--- config.mk ---
export PLATFORM = ihp-sg13g2
export DESIGN_NAME = ifetch_queue
export DESIGN_NICKNAME = d
export VERILOG_FILES = /design/src/rtl/cm0_pkg.sv /design/src/rtl/ifq_ptr_ctrl.sv /design/src/rtl/ifetch_queue.sv
export SDC_FILE = /design/constraint.sdc
export NUM_CORES = 1
export LEC_CHECK = 0
export BUFFER_PORTS_ARGS = -buffer_cell sg13g2_buf_2
export CELL_PAD_IN_SITES_DETAIL_PLACEMENT = 1
export CELL_PAD_IN_SITES_GLOBAL_PLACEMENT = 1
export CORE_ASPECT_RATIO = 0.6
export CORE_MARGIN = 20
export CORE_UTILIZATION = 52
export CTS_BUF_LIST = sg13g2_buf_16
export DETAILED_ROUTE_END_ITERATION = 10
export PLACE_DENSITY_LB_ADDON = 0.2
export REMOVE_ABC_BUFFERS = 1
export SYNTH_ARGS = -nofsm -noshare
export SYNTH_HDL_FRONTEND = slang
export SYNTH_HIERARCHICAL = 1
export SYNTH_SLANG_ARGS = --single-unit
--- constraint.sdc ---
create_clock -name clk -period 4 [get_ports clk]
set_clock_uncertainty 0.1 [all_clocks]
set_input_delay 1.2 -clock clk [delete_from_list [all_inputs] [get_ports clk]]
set_output_delay 1.2 -clock clk [all_outputs]
set_load 0.02 [all_outputs]
--- src/rtl/cm0_pkg.sv ---
// Shared types and constants for the Cortex-M0-style fetch front end.
package cm0_pkg;

  localparam int THUMB_W       = 16;
  localparam int ADDR_W        = 32;
  localparam int IFQ_DEPTH_DEF = 4;

  // One fetch-queue slot: the halfword's address, the halfword, and whether it has returned
  typedef struct packed {
    logic [ADDR_W-1:0]  pc;
    logic [THUMB_W-1:0] instr;
    logic               data_valid;
  } if_entry_t;

endpackage

--- src/rtl/ifq_ptr_ctrl.sv ---
// Pointer and counter bookkeeping for ifetch_queue: write/read/fill pointers,
// allocated-slot count, in-flight request count and pending-discard count.
module ifq_ptr_ctrl
  import cm0_pkg::*;
#(
  parameter int DEPTH = IFQ_DEPTH_DEF
) (
  input  logic                       i_clk,
  input  logic                       i_rst,
  input  logic                       i_flush,
  input  logic                       i_grant,
  input  logic                       i_rvalid,
  input  logic                       i_xfer,
  output logic [$clog2(DEPTH)-1:0]   o_wr_ptr,
  output logic [$clog2(DEPTH)-1:0]   o_rd_ptr,
  output logic [$clog2(DEPTH)-1:0]   o_fill_ptr,
  output logic [$clog2(DEPTH):0]     o_alloc,
  output logic                       o_resp_fill,
  output logic                       o_resp_err
);

  localparam int PW = $clog2(DEPTH);
  localparam int CW = PW + 1;

  logic [PW-1:0] r_wr_ptr;
  logic [PW-1:0] r_rd_ptr;
  logic [PW-1:0] r_fill_ptr;
  logic [CW-1:0] r_alloc;
  logic [CW-1:0] r_outst;
  logic [CW-1:0] r_drop;
  logic          w_resp_drop;
  logic          w_resp_acc;

  // Responses retire pending discards first; in-order return makes this exact
  assign w_resp_drop = i_rvalid & (r_drop != '0);
  assign o_resp_fill = i_rvalid & (r_drop == '0) & (r_outst != '0);
  assign o_resp_err  = i_rvalid & (r_drop == '0) & (r_outst == '0);
  assign w_resp_acc  = w_resp_drop | o_resp_fill;

  assign o_wr_ptr   = r_wr_ptr;
  assign o_rd_ptr   = r_rd_ptr;
  assign o_fill_ptr = r_fill_ptr;
  assign o_alloc    = r_alloc;

  // Pointer/counter update; a flush empties the queue and turns in-flight requests into discards
  always_ff @(posedge i_clk) begin
    if (i_rst) begin
      r_wr_ptr   <= '0;
      r_rd_ptr   <= '0;
      r_fill_ptr <= '0;
      r_alloc    <= '0;
      r_outst    <= '0;
      r_drop     <= '0;
    end else if (i_flush) begin
      r_wr_ptr   <= '0;
      r_rd_ptr   <= '0;
      r_fill_ptr <= '0;
      r_alloc    <= '0;
      r_outst    <= '0;
      r_drop     <= r_drop + r_outst - CW'(w_resp_acc);
    end else begin
      if (i_grant)     r_wr_ptr   <= r_wr_ptr + PW'(1);
      if (i_xfer)      r_rd_ptr   <= r_rd_ptr + PW'(1);
      if (o_resp_fill) r_fill_ptr <= r_fill_ptr + PW'(1);
      r_alloc <= r_alloc + CW'(i_grant) - CW'(i_xfer);
      r_outst <= r_outst + CW'(i_grant) - CW'(o_resp_fill);
      if (w_resp_drop) r_drop <= r_drop - CW'(1);
    end
  end

endmodule

--- src/rtl/ifetch_queue.sv ---
// Instruction fetch queue between the PC unit and decode. Issues halfword
// fetches, buffers in-order responses with their PC, and stalls the PC unit
// when no slot is free. Define IFETCH_BYPASS_EN to forward a response that
// lands on the head slot straight to decode in the same cycle.
module ifetch_queue
  import cm0_pkg::*;
#(
  parameter int DEPTH = IFQ_DEPTH_DEF
) (
  input  logic               clk,
  input  logic               rst,
  input  logic [ADDR_W-1:0]  pc_in,
  input  logic               flush_in,
  output logic               stall_out,
  output logic               imem_req_out,
  output logic [ADDR_W-1:0]  imem_addr_out,
  input  logic               imem_gnt_in,
  input  logic               imem_rvalid_in,
  input  logic [THUMB_W-1:0] imem_rdata_in,
  output logic               if_valid_out,
  output logic [THUMB_W-1:0] if_instr_out,
  output logic [ADDR_W-1:0]  if_pc_out,
  input  logic               id_ready_in
);

  localparam int PW = $clog2(DEPTH);
  localparam int CW = PW + 1;

  if_entry_t     r_q [DEPTH];

  logic [PW-1:0] w_wr_ptr;
  logic [PW-1:0] w_rd_ptr;
  logic [PW-1:0] w_fill_ptr;
  logic [CW-1:0] w_alloc;
  logic          w_grant;
  logic          w_xfer;
  logic          w_resp_fill;
  logic          w_resp_err;
  logic          w_bypass;
  logic          w_fill_wr;
  if_entry_t     w_head;

  ifq_ptr_ctrl #(.DEPTH(DEPTH)) u_ptr (
    .i_clk       (clk),
    .i_rst       (rst),
    .i_flush     (flush_in),
    .i_grant     (w_grant),
    .i_rvalid    (imem_rvalid_in),
    .i_xfer      (w_xfer),
    .o_wr_ptr    (w_wr_ptr),
    .o_rd_ptr    (w_rd_ptr),
    .o_fill_ptr  (w_fill_ptr),
    .o_alloc     (w_alloc),
    .o_resp_fill (w_resp_fill),
    .o_resp_err  (w_resp_err)
  );

  // Issue depends only on registered occupancy, so a freed slot is reused next cycle
  assign imem_addr_out = pc_in & ~ADDR_W'(1);
  assign imem_req_out  = !rst & !flush_in & (w_alloc < CW'(DEPTH));
  assign w_grant       = imem_req_out & imem_gnt_in;
  // Low during flush so the PC unit (stall beats branch) can load the target
  assign stall_out     = !rst & !flush_in & !w_grant;

  assign w_head = r_q[w_rd_ptr];

`ifdef IFETCH_BYPASS_EN
  assign w_bypass = !rst & !w_head.data_valid & w_resp_fill & (w_fill_ptr == w_rd_ptr);
`else
  assign w_bypass = 1'b0;
`endif

  assign if_valid_out = !rst & (w_head.data_valid | w_bypass);
  assign if_instr_out = w_bypass ? imem_rdata_in : w_head.instr;
  assign if_pc_out    = w_head.pc;
  assign w_xfer       = if_valid_out & id_ready_in;
  // A bypassed halfword that decode takes immediately never needs storing
  assign w_fill_wr    = w_resp_fill & !(w_bypass & id_ready_in);

  // Slot storage: allocate on grant, fill on response, release on transfer
  always_ff @(posedge clk) begin
    if (rst || flush_in) begin
      for (int i = 0; i < DEPTH; i++) r_q[i] <= '0;
    end else begin
      if (w_grant) r_q[w_wr_ptr] <= '{pc: imem_addr_out, instr: '0, data_valid: 1'b0};
      if (w_fill_wr) begin
        r_q[w_fill_ptr].instr      <= imem_rdata_in;
        r_q[w_fill_ptr].data_valid <= 1'b1;
      end
      if (w_xfer) r_q[w_rd_ptr].data_valid <= 1'b0;
    end
  end

  // A response with nothing in flight or pending discard is dropped; flag it in simulation
  always_ff @(posedge clk) begin
    assert (rst || !w_resp_err)
      else $error("ifetch_queue: response received with no request pending");
  end

endmodule

=== Word-level counts from Yosys, hierarchy flattened ===
Memories as Yosys holds them, arrays and structs flattened. A register that Yosys moved wholly into a read port is not among the register bits.
Index checks and enable logic that the tools add are counted.

* Register bits: 15
* Word-level logic and storage cells: 64
* Memory bits (writable): 192
* Input bits: 54
* Output and inout bits: 83
* Memories kept: 1

* Muxes and demuxes: 24
* Reductions and logical operators: 12
* $lt $le $gt $ge: 1
* Bitwise gates (word level): 10
* Add/subtract/negate cells: 10

{| class="wikitable"
|+ Memory list
! memory !! depth !! bits a word !! rd ports !! clocked after memory_dff !! write ports !! line !! text
|-
| r_q || 4 || 48 || 1 || 1 || 4 || ifetch_queue.sv:29 || <nowiki>if_entry_t r_q [DEPTH];</nowiki>
|}

{| class="wikitable"
|+ Operator list
! cell !! number
|-
| $mux W48 || 3
|-
| $reduce_or A48 Y1 || 3
|-
| $mux W2 || 7
|-
| $mux W1 || 12
|-
| $and A1 B1 Y1 || 9
|-
| $sub A3 B1 Y3 || 3
|-
| $add A2 B1 Y2 const B || 3
|-
| $add A3 B1 Y3 || 2
|-
| $mux W3 || 2
|-
| $reduce_bool A3 Y1 || 2
|-
| $add A3 B3 Y3 || 1
|-
| $logic_not A1 Y1 || 3
|-
| $logic_not A3 Y1 || 1
|-
| $lt A3 B3 Y1 const B || 1
|-
| $sub A3 B1 Y3 const B || 1
|-
| $reduce_bool A2 Y1 || 1
|-
| $reduce_or A2 Y1 || 1
|-
| $logic_or A1 B1 Y1 || 1
|-
| $or A1 B1 Y1 || 1
|}

=== Logic depth before layout (Yosys ltp) ===
Gate-level depths: netlist of run 1.

* Word-level depth: 9
* Depth in mapped cells: 10
* Gate-level depth less buffers: 7

=== Cells and area by module ===
Netlist of run 1, hierarchy kept.

{| class="wikitable"
|+ Modules (own cells, without submodules)
! module !! area each (um2) !! times used !! seq. area each (um2) !! cells each
|-
| ifetch_queue || 17,527.0 || 1 || 9,405.8 || 882
|-
| ifq_ptr_ctrl || 1,763.5 || 1 || 734.8 || 107
|}

=== Worst setup path before layout of run 1 ===
Ideal clock, no wire load.

* Path kind: input port to output port
* Start: input rst
* End: output stall_out
* Cell stages on the path: 3
* Arrival: 1,549 ps
* Required time: 2,700 ps
* Path slack: 1,151 ps
* Cells stage by stage: or2_1 -> buf_8 -> nor2_1

* Word-level cells in the longest chain between the ends: 6

{| class="wikitable"
|+ Ends and longest elaborated chain
! item !! line !! text
|-
| start, declared || ifetch_queue.sv:11 || <nowiki>input logic rst,</nowiki>
|-
| $logic_not A1 Y1 (*) || ifetch_queue.sv:60, ifetch_queue.sv:63 ||
|-
| $and A1 B1 Y1 (*) || ifetch_queue.sv:60, ifetch_queue.sv:63 ||
|-
| $and A1 B1 Y1 || ifetch_queue.sv:60 || <nowiki>assign imem_req_out = !rst & !flush_in & (w_alloc < CW'(DEPTH));</nowiki>
|-
| $and A1 B1 Y1 || ifetch_queue.sv:61 || <nowiki>assign w_grant = imem_req_out & imem_gnt_in;</nowiki>
|-
| $logic_not A1 Y1 || ifetch_queue.sv:63 || <nowiki>assign stall_out = !rst & !flush_in & !w_grant;</nowiki>
|-
| $and A1 B1 Y1 (*) || ifetch_queue.sv:63 ||
|-
| end, declared || ifetch_queue.sv:14 || <nowiki>output logic stall_out,</nowiki>
|}

Mark *: on every way between the ends. The rest lies on a longest branch, timed or not.

=== Worst setup path in the final report of run 1 ===
* Start: input flush_in
* End: output stall_out

* Word-level cells in the longest chain between the ends: 6

{| class="wikitable"
|+ Ends and longest elaborated chain
! item !! line !! text
|-
| start, declared || ifetch_queue.sv:13 || <nowiki>input logic flush_in,</nowiki>
|-
| $logic_not A1 Y1 (*) || ifetch_queue.sv:60, ifetch_queue.sv:63 ||
|-
| $and A1 B1 Y1 (*) || ifetch_queue.sv:60, ifetch_queue.sv:63 ||
|-
| $and A1 B1 Y1 || ifetch_queue.sv:60 ||
|-
| $and A1 B1 Y1 || ifetch_queue.sv:61 ||
|-
| $logic_not A1 Y1 || ifetch_queue.sv:63 ||
|-
| $and A1 B1 Y1 (*) || ifetch_queue.sv:63 ||
|}

Marks and branches as above.

==> impl_metrics.json, run 1 <==
{
  "run_status": "finished, final reports clean",
  "drtAntennaViolNets": 0,
  "design.final.nets": 1408,
  "vdd.ir_drop.worst_mv": 4.66,
  "initial_utilization": 0.541,
  "design.core.area_um2": 35600,
  "cts_num_sinks": 207,
  "post-route-cell-area_um2": 22400,
  "critical_path_required_ns": 2.70,
  "post-cts-setup-buffers": 0,
  "floorplan.io_pins": 137,
  "final-max-slew-violation-count": 0,
  "wl_metal3_um": 16700,
  "fin_crit_sh": 0.769,
  "mappedNetlistArea_um2": 19300,
  "area_delta_synth_final_pct": 16.1,
  "criticalPathCategory": "primary input to output port",
  "drt-total-wl_um": 38700,
  "cts_hold_repair.buffers": 0,
  "cts-htree-levels": 2,
  "holdCritPathClass": "register to register",
  "dp_hpwl_um": 29500,
  "dr_wl_metal4_um": 307,
  "wl_metal2_um": 21700,
  "slew_headroom": 0.802,
  "globalRouteTotalUtil": 0.0922,
  "leakage_nw": 820,
  "post_dp_cell_area_um2": 20900,
  "worst_slew_pin_slew_ns": 0.496,
  "max_fanout_violation_count": 0,
  "tritoncts_clock_tree": "built",
  "avgSynthCellArea_um2": 19.5,
  "finalCoreUtilization": 0.628,
  "antenna-diode-count": 0,
  "clkTransAtPathRegs_ns": 0.02,
  "n_tap_cell": 0,
  "floorplan_die_width_um": 289,
  "worst_path_largest_cell_delay_ns": 0.23,
  "rsz0062_at_grt": "no",
  "finalPower_mw": 4.85,
  "clock-root-buffer": "sg13g2_buf_16",
  "highest_layer": "Metal4",
  "first_pass_grt_wire_length_um": 60800,
  "overflow": 0,
  "cts.path.max_buffers": 3,
  "port_buffers": 133,
  "drv_cap": 0,
  "p_per_area_nw_per_um2": 217,
  "grt_pass1_vias": 8638,
  "largest_net_degree_at_the_start_of_global_routing": 9,
  "post_cts_sizing_count": 0,
  "final.setup.tns_ns": 0,
  "finalSetupViolCount": 0,
  "critPathLaunchType": "primary input",
  "path_cells": "buf_2 > or2_1 > nor2_1 > buf_2",
  "cts_inserted_buffers": 31,
  "wire_length_per_cell_um": 28.6,
  "seqCellArea_um2": 10100,
  "critPathArrivalTime_ns": 1.77,
  "die_area_um2": 54600,
  "critical_path.max_fanout": 8,
  "final_hold_viol_count": 0,
  "detail_route.vias_per_cell": 5.74,
  "antenna_found_initial": 0,
  "multi_input_area_um2": 6890,
  "crit_slowest_cell": "sg13g2_or2_1",
  "fin_crit_ns": 3.08,
  "dr.pass1.iters": 4,
  "die_span_in_y_um": 189,
  "clk_latency_ns": 0.25,
  "layoutNonFillerInstCount": 1355,
  "gp_congestion": 0.522,
  "fill_cells": 2235,
  "post_route_cells_drive_above_1_share": 0.139,
  "postSynthCellCount": 988,
  "synth-warning-count": 4,
  "drcViolationCount": 0,
  "total_vias_in_the_final_route": 7780,
  "initialDrtViolationCount": 366,
  "rows": 38,
  "crit_top_cell": "sg13g2_buf_2",
  "placedCellCount": 1321,
  "timing.critical_path.to_type": "output port",
  "fmax_ghz": 0.325
}
## power breakdown
group / internal [mW] / total (mW) / switching (mW)
sequential: 2.83 / 2.84 / 0.0102
combinational: 0.0637 / 0.201 / 0.137
clock: 1.20 / 1.81 / 0.611
## worst paths after layout
path	start	endpoint	slack (ns)	cells after the start
max	flush_in	stall_out	0.93	4
min	r_q[2][28]$_SDFFCE_PN0P_	r_q[2][28]$_SDFFCE_PN0P_	0.19	2
max reg2reg	u_ptr/r_drop[1]$_SDFFE_PP0P_	r_q[0][7]$_SDFFCE_PN0P_	2.00	9
min reg2reg	r_q[2][28]$_SDFFCE_PN0P_	r_q[2][28]$_SDFFCE_PN0P_	0.19	2
## per-layer routing
layer,vias up,track usage
Metal1,4159,-
Metal2,3574,0.233
Metal3,47,0.146
Metal4,0,0.0000792
Metal5,-,0
## worst max-delay path: cells and delay by family
family	cells	cell delay (ns)
AND/OR/NAND/NOR	2	0.35
buffers and inverters	2	0.22
## layout make-up
class | instances | area share
clock inverter | 1 | 0.000243
clock buffer | 33 | 0.0668
multi-input combinational | 605 | 0.308
sequential | 207 | 0.453
inverter | 54 | 0.0132
timing repair buffer | 246 | 0.0914
tie | 209 | 0.0677
## registers in the layout, indices dropped and copies added (netlist names)
register / cells
u_ptr/r_outst: 3
u_ptr/o_wr_ptr: 2
u_ptr/o_alloc: 3
u_ptr/o_fill_ptr: 2
u_ptr/o_rd_ptr: 2
r_q: 192
u_ptr/r_drop: 3
## placed cells by master (no fill, tap or decap), drive strengths merged
master    n
buf     279
dfrbpq  207
tiehi   207
o21ai   193
nand3   161
nand2   104
inv      55
mux4     48
nor2     20
a21oi    14
xnor2    10
nor2b    10
a22oi     6
xor2      6
nor3      6
and2      5
or2       4
nand2b    4
and3      3
nor4      3
nand4     2
tielo     2
a221oi    2
mux2      1
nand3b    1
and4      1
a21o      1
## through the flow
stage	setup WS (ns)	hold slack (ns)
after global routing	0.881	0.195
final	0.925	0.185
after global placement	0.976	0.176
after detailed placement	0.929	0.180
after CTS	0.920	0.187
after floorplan	-0.903	0.166
Power figures use the tool's default switching activity.
==> run 2: changes to the inputs <==
--- a/config.mk
+++ b/config.mk
@@ -10,7 +10,7 @@
 export CELL_PAD_IN_SITES_GLOBAL_PLACEMENT = 1
 export CORE_ASPECT_RATIO = 0.6
 export CORE_MARGIN = 20
-export CORE_UTILIZATION = 52
+export CORE_UTILIZATION = 48
 export CTS_BUF_LIST = sg13g2_buf_16
 export DETAILED_ROUTE_END_ITERATION = 10
 export PLACE_DENSITY_LB_ADDON = 0.2
==> constraint.sdc (replaced) <==
create_clock -name clk -period 3.2 [get_ports clk]
set_clock_uncertainty 0.1 [all_clocks]
set_input_delay 0.96 -clock clk [delete_from_list [all_inputs] [get_ports clk]]
set_output_delay 0.96 -clock clk [all_outputs]
set_load 0.02 [all_outputs]
==> run 2 against run 1 <==
Against the previous run: critical path depth stayed put; sequential share of layout area is 0.12 points lower; design area grew 0.26%; combinational power up 22%; sequential power is 25% higher; clock power grew 25%; final cell count is 0.66% higher; register-to-register slack got worse by 0.61 ns; core utilization shrank 5.3 points; global-route usage fell by 0.84 points; total power grew 25%; critical path type unchanged; critical endpoint is now imem_req_out; largest power group unchanged.
==> impl_metrics.json, run 2 (synthesis results as in run 1) <==
{
  "gr-usage-metal3": 0.143,
  "vdd.ir_drop.worst_mv": 5.49,
  "total_vias_in_the_final_route": 7726,
  "drtAntennaViolNets": 0,
  "wire_length_per_cell_um": 27.6,
  "holdCritPathClass": "register to register",
  "design.core.area_um2": 39000,
  "seqCellArea_um2": 10100,
  "p_per_area_nw_per_um2": 270,
  "cts_inserted_buffers": 31,
  "finalSetupViolCount": 0,
  "timing.critical_path.to_type": "output port",
  "drcViolationCount": 0,
  "grt_pass1_vias": 8559,
  "first_pass_grt_wire_length_um": 59700,
  "globalRouteTotalUtil": 0.0838,
  "initial_utilization": 0.494,
  "largest_net_degree_at_the_start_of_global_routing": 9,
  "die_span_in_y_um": 195,
  "fmax_ghz": 0.381,
  "clock-root-buffer": "sg13g2_buf_16",
  "cts-htree-levels": 2,
  "post_route_cells_drive_above_1_share": 0.139,
  "final-max-slew-violation-count": 0,
  "die_area_um2": 58300,
  "fin_crit_sh": 0.820,
  "cts_num_sinks": 207,
  "design.final.nets": 1417,
  "cts_hold_repair.buffers": 0,
  "floorplan.io_pins": 137,
  "rows": 40,
  "leakage_nw": 1030,
  "initialDrtViolationCount": 245,
  "use_metal2": 0.197,
  "tritoncts_clock_tree": "built",
  "clkTransAtPathRegs_ns": 0.02,
  "placedCellCount": 1330,
  "floorplan_die_width_um": 299,
  "dr.pass1.iters": 4,
  "overflow": 0,
  "antenna_found_initial": 0,
  "n_tap_cell": 0,
  "critPathArrivalTime_ns": 1.56,
  "post_cts_sizing_count": 0,
  "run_status": "finished, final reports clean",
  "area_delta_synth_final_pct": 16.5,
  "most_frequent_cells_in_the_layout": "sg13g2_dfrbpq_1, sg13g2_tiehi, sg13g2_o21ai_1, sg13g2_nand3_1, sg13g2_buf_2",
  "global_route.usage.metal4": 0.000439,
  "rsz0062_at_grt": "no",
  "cts.path.max_buffers": 3,
  "multi_input_area_um2": 6890,
  "gp_congestion": 0.519,
  "slew_headroom": 0.829,
  "layoutNonFillerInstCount": 1364,
  "critical_path.max_fanout": 8,
  "port_buffers": 133,
  "busiest_layer": "Metal2",
  "final_hold_viol_count": 0,
  "worst_slew_pin_slew_ns": 0.428,
  "largest_register_by_flop_count": "r_q",
  "largest_register_ff_count": 192,
  "post-cts-setup-buffers": 0,
  "finalCoreUtilization": 0.575,
  "antenna-diode-count": 0,
  "detail_route.vias_per_cell": 5.66,
  "fill_cells": 2508,
  "critical_path_required_ns": 2.14,
  "dp_hpwl_um": 29100,
  "drv_cap": 0,
  "criticalPathCategory": "primary input to output port",
  "fin_crit_ns": 2.62,
  "clk_latency_ns": 0.24,
  "critPathLaunchType": "primary input",
  "drt-total-wl_um": 37600,
  "max_fanout_violation_count": 0
}
[run 2: per-layer routing]
metal   wire, um  up-vias
Metal1         -     4181
Metal2     20000     3514
Metal3     17400       31
Metal4       207        0
Metal5         0        -
[run 2: path summary, 6_finish.rpt]
| path | from | end | slack (ns) | depth (start not counted) |
|---|---|---|---|---|
| max | flush_in | imem_req_out | 0.58 | 4 |
| min | r_q[1][9]$_SDFFCE_PN0P_ | r_q[1][9]$_SDFFCE_PN0P_ | 0.19 | 2 |
| max reg2reg | u_ptr/o_rd_ptr[1]$_SDFFE_PP0P_ | u_ptr/o_alloc[2]$_SDFF_PP0_ | 1.39 | 8 |
| min reg2reg | r_q[1][9]$_SDFFCE_PN0P_ | r_q[1][9]$_SDFFCE_PN0P_ | 0.19 | 2 |
[run 2: stage by stage]
step	total power [mW]	setup TNS [ns]	hold WS [ns]	instance area [um2]	setup WS, ns
finish	6.06	0	0.186	22500	0.577
global route	6.20	0	0.197	22500	0.503
CTS	6.08	0	0.188	22500	0.557
detailed placement	3.82	0	0.181	20900	0.584
global placement	3.81	0	0.175	20900	0.579
floorplan	3.69	-154.55	0.166	18800	-1.46
[run 2: where the power goes]
part	internal (mW)	total [mW]	switching (mW)
clock network	1.50	2.27	0.772
registers	3.53	3.55	0.0127
logic	0.0801	0.245	0.165
[run 2: area by class of cell]
| cell class | instances | area share |
|---|---|---|
| Tie cell | 209 | 0.0676 |
| Inverter | 54 | 0.0132 |
| Timing Repair Buffer | 255 | 0.0937 |
| Multi-Input combinational cell | 605 | 0.307 |
| Clock buffer | 33 | 0.0667 |
| Clock inverter | 1 | 0.000242 |
| Sequential cell | 207 | 0.452 |
[run 2: critical path, cell delays in order]
cell           delay, ns
sg13g2_buf_2        0.10
sg13g2_or2_1        0.21
sg13g2_nor2_1       0.15
sg13g2_buf_2        0.14
==> run 3: changes to the inputs <==
--- a/config.mk
+++ b/config.mk
@@ -10,7 +10,7 @@
 export CELL_PAD_IN_SITES_GLOBAL_PLACEMENT = 1
 export CORE_ASPECT_RATIO = 0.6
 export CORE_MARGIN = 20
-export CORE_UTILIZATION = 48
+export CORE_UTILIZATION = 43
 export CTS_BUF_LIST = sg13g2_buf_16
 export DETAILED_ROUTE_END_ITERATION = 10
 export PLACE_DENSITY_LB_ADDON = 0.2
==> constraint.sdc (replaced) <==
create_clock -name clk -period 2.2 [get_ports clk]
set_clock_uncertainty 0.1 [all_clocks]
set_input_delay 0.66 -clock clk [delete_from_list [all_inputs] [get_ports clk]]
set_output_delay 0.66 -clock clk [all_outputs]
set_load 0.02 [all_outputs]
==> run 3 against run 2 <==
Against the previous run: global-route usage shrank 0.65 points; die area grew 9.6%; design area grew 1.1%; critical path type is now register to output port; critical endpoint is now if_pc_out[26]; highest routed layer unchanged; first-iteration DRC count grew 21%; combinational power grew 48%; clock-buffer cell count is the same; critical path depth is the same.
==> impl_metrics.json, run 3 (synthesis results as in run 1) <==
{
  "overflow": 0,
  "rsz0062_at_grt": "no",
  "drcViolationCount": 0,
  "detail_route.vias_per_cell": 5.64,
  "cts_hold_repair.buffers": 0,
  "gp_congestion": 0.513,
  "holdWs_ns": 0.186,
  "fill_cells": 2837,
  "dr_wl_metal4_um": 117,
  "finalSetupViolCount": 0,
  "grt_pass1_vias": 8501,
  "final-max-slew-violation-count": 0,
  "cts-htree-levels": 2,
  "clk_latency_ns": 0.25,
  "clkTransAtPathRegs_ns": 0.03,
  "dp_hpwl_um": 29800,
  "clock-root-buffer": "sg13g2_buf_16",
  "leakage_nw": 1290,
  "crit_slowest_cell": "sg13g2_dfrbpq_1",
  "post_cts_sizing_count": 0,
  "wl_metal3_um": 17900,
  "initialDrtViolationCount": 296,
  "vdd.ir_drop.worst_mv": 5.59,
  "design.final.nets": 1428,
  "finalPower_mw": 8.83,
  "cts.path.max_buffers": 3,
  "largest_net_degree_at_the_start_of_global_routing": 9,
  "design.core.area_um2": 43400,
  "fin_crit_sh": 0.925,
  "drv_cap": 0,
  "worst-path-buf-inv": 3,
  "run_status": "finished, final reports clean",
  "post-cts-setup-buffers": 0,
  "tritoncts_clock_tree": "built",
  "slew_headroom": 0.863,
  "holdCritPathClass": "register to register",
  "timing.critical_path.to_type": "output port",
  "antenna_found_initial": 0,
  "globalRouteTotalUtil": 0.0773,
  "family_of_cells_with_the_greatest_summed_delay_on_the_critical_path": "buffers and inverters",
  "post_route_cells_drive_above_1_share": 0.156,
  "timing.reg2reg.worst_path_depth": 8,
  "n_tap_cell": 0,
  "floorplan.io_pins": 137,
  "port_buffers": 133,
  "drtAntennaViolNets": 0,
  "antenna-diode-count": 0,
  "criticalPathCategory": "register to output port",
  "fmax_ghz": 0.491,
  "wl_metal2_um": 20100,
  "critical_path.max_fanout": 8,
  "path_cells": "buf_4 > buf_1 > mux4_1 > buf_2",
  "most_frequent_cells_in_the_layout": "sg13g2_dfrbpq_1, sg13g2_tiehi, sg13g2_o21ai_1, sg13g2_nand3_1, sg13g2_buf_2",
  "critical_path_required_ns": 1.44,
  "total_vias_in_the_final_route": 7756,
  "drt-total-wl_um": 38100,
  "critPathArrivalTime_ns": 1.28,
  "cts_inserted_buffers": 31,
  "cp.depth": 4,
  "die_area_um2": 63900,
  "p_per_area_nw_per_um2": 389,
  "worst_slew_pin_slew_ns": 0.343,
  "dr.pass1.iters": 4,
  "worstHoldPathCells": 2,
  "fin_crit_ns": 2.04,
  "area_delta_synth_final_pct": 17.7,
  "worst_path_largest_cell_delay_ns": 0.29,
  "final_hold_viol_count": 0,
  "cts_num_sinks": 207,
  "max_fanout_violation_count": 0,
  "first_pass_grt_wire_length_um": 59300,
  "floorplan_die_width_um": 313,
  "rows": 42,
  "critPathLaunchType": "register",
  "largest_register_ff_count": 192,
  "wire_length_per_cell_um": 27.7,
  "die_span_in_y_um": 204,
  "largest_register_by_flop_count": "r_q",
  "initial_utilization": 0.445
}
## run 3: cell types whose count changed in the layout (fill, tap and decap cells not counted)
cell | previous run | this run
sg13g2_buf_1 | 115 | 101
sg13g2_buf_2 | 140 | 154
sg13g2_buf_8 | 0 | 7
sg13g2_buf_4 | 0 | 4
## run 3: final cells by class
| type | count | area (um2) | area share |
|---|---|---|---|
| sequential | 207 | 10100 | 0.447 |
| multi-input combinational | 605 | 6890 | 0.304 |
| timing repair buffer | 266 | 2350 | 0.104 |
| tie | 209 | 1520 | 0.0668 |
| clock buffer | 33 | 1500 | 0.0659 |
| inverter | 54 | 296 | 0.0130 |
| clock inverter | 1 | 5.44 | 0.000240 |
## run 3: through the flow
| step | setup TNS (ns) | utilization | instances | cell area, um2 | worst slack [ns] |
|---|---|---|---|---|---|
| after floorplan | -318.82 | - | 1075 | 18800 | -2.16 |
| after global routing | 0 | 0.524 | 1375 | 22700 | 0.0447 |
| after CTS | 0 | 0.524 | 1375 | 22700 | 0.108 |
| final | 0 | 0.524 | 1375 | 22700 | 0.165 |
| after global placement | 0 | 0.489 | 1341 | 21200 | 0.219 |
| after detailed placement | 0 | 0.489 | 1341 | 21200 | 0.175 |
## run 3: final timing paths
| check | start | end | slack (ns) |
|---|---|---|---|
| min | r_q[2][21]$_SDFFCE_PN0P_ | r_q[2][21]$_SDFFCE_PN0P_ | 0.19 |
| max reg2reg | u_ptr/r_drop[1]$_SDFFE_PP0P_ | r_q[0][13]$_SDFFCE_PN0P_ | 0.63 |
| max | u_ptr/o_rd_ptr[0]$_SDFFE_PP0P_ | if_pc_out[26] | 0.16 |
| min reg2reg | r_q[2][21]$_SDFFCE_PN0P_ | r_q[2][21]$_SDFFCE_PN0P_ | 0.19 |
## run 3: where the power goes
part / switching (mW) / internal (mW) / total, mW
logic: 0.240 / 0.121 / 0.362
registers: 0.0179 / 5.14 / 5.16
clock network: 1.13 / 2.18 / 3.31
total: 1.39 / 7.44 / 8.83
## run 3: worst register-to-register path, stage by stage, from the launching register on
cell and delay (ns):
sg13g2_dfrbpq_1 0.25, sg13g2_or2_1 0.16, sg13g2_nor3_2 0.21, sg13g2_nor2b_1 0.19
sg13g2_nand3_1 0.12, sg13g2_buf_4 0.13, sg13g2_buf_1 0.16, sg13g2_nand3_1 0.07
sg13g2_o21ai_1 0.05
## run 3: metal layers
layer	vias to the layer above	global-route usage	part of all wire
Metal5	-	0	0
Metal4	0	0	0.0031
Metal3	32	0.134	0.47
Metal2	3520	0.180	0.53
Metal1	4204	-	-
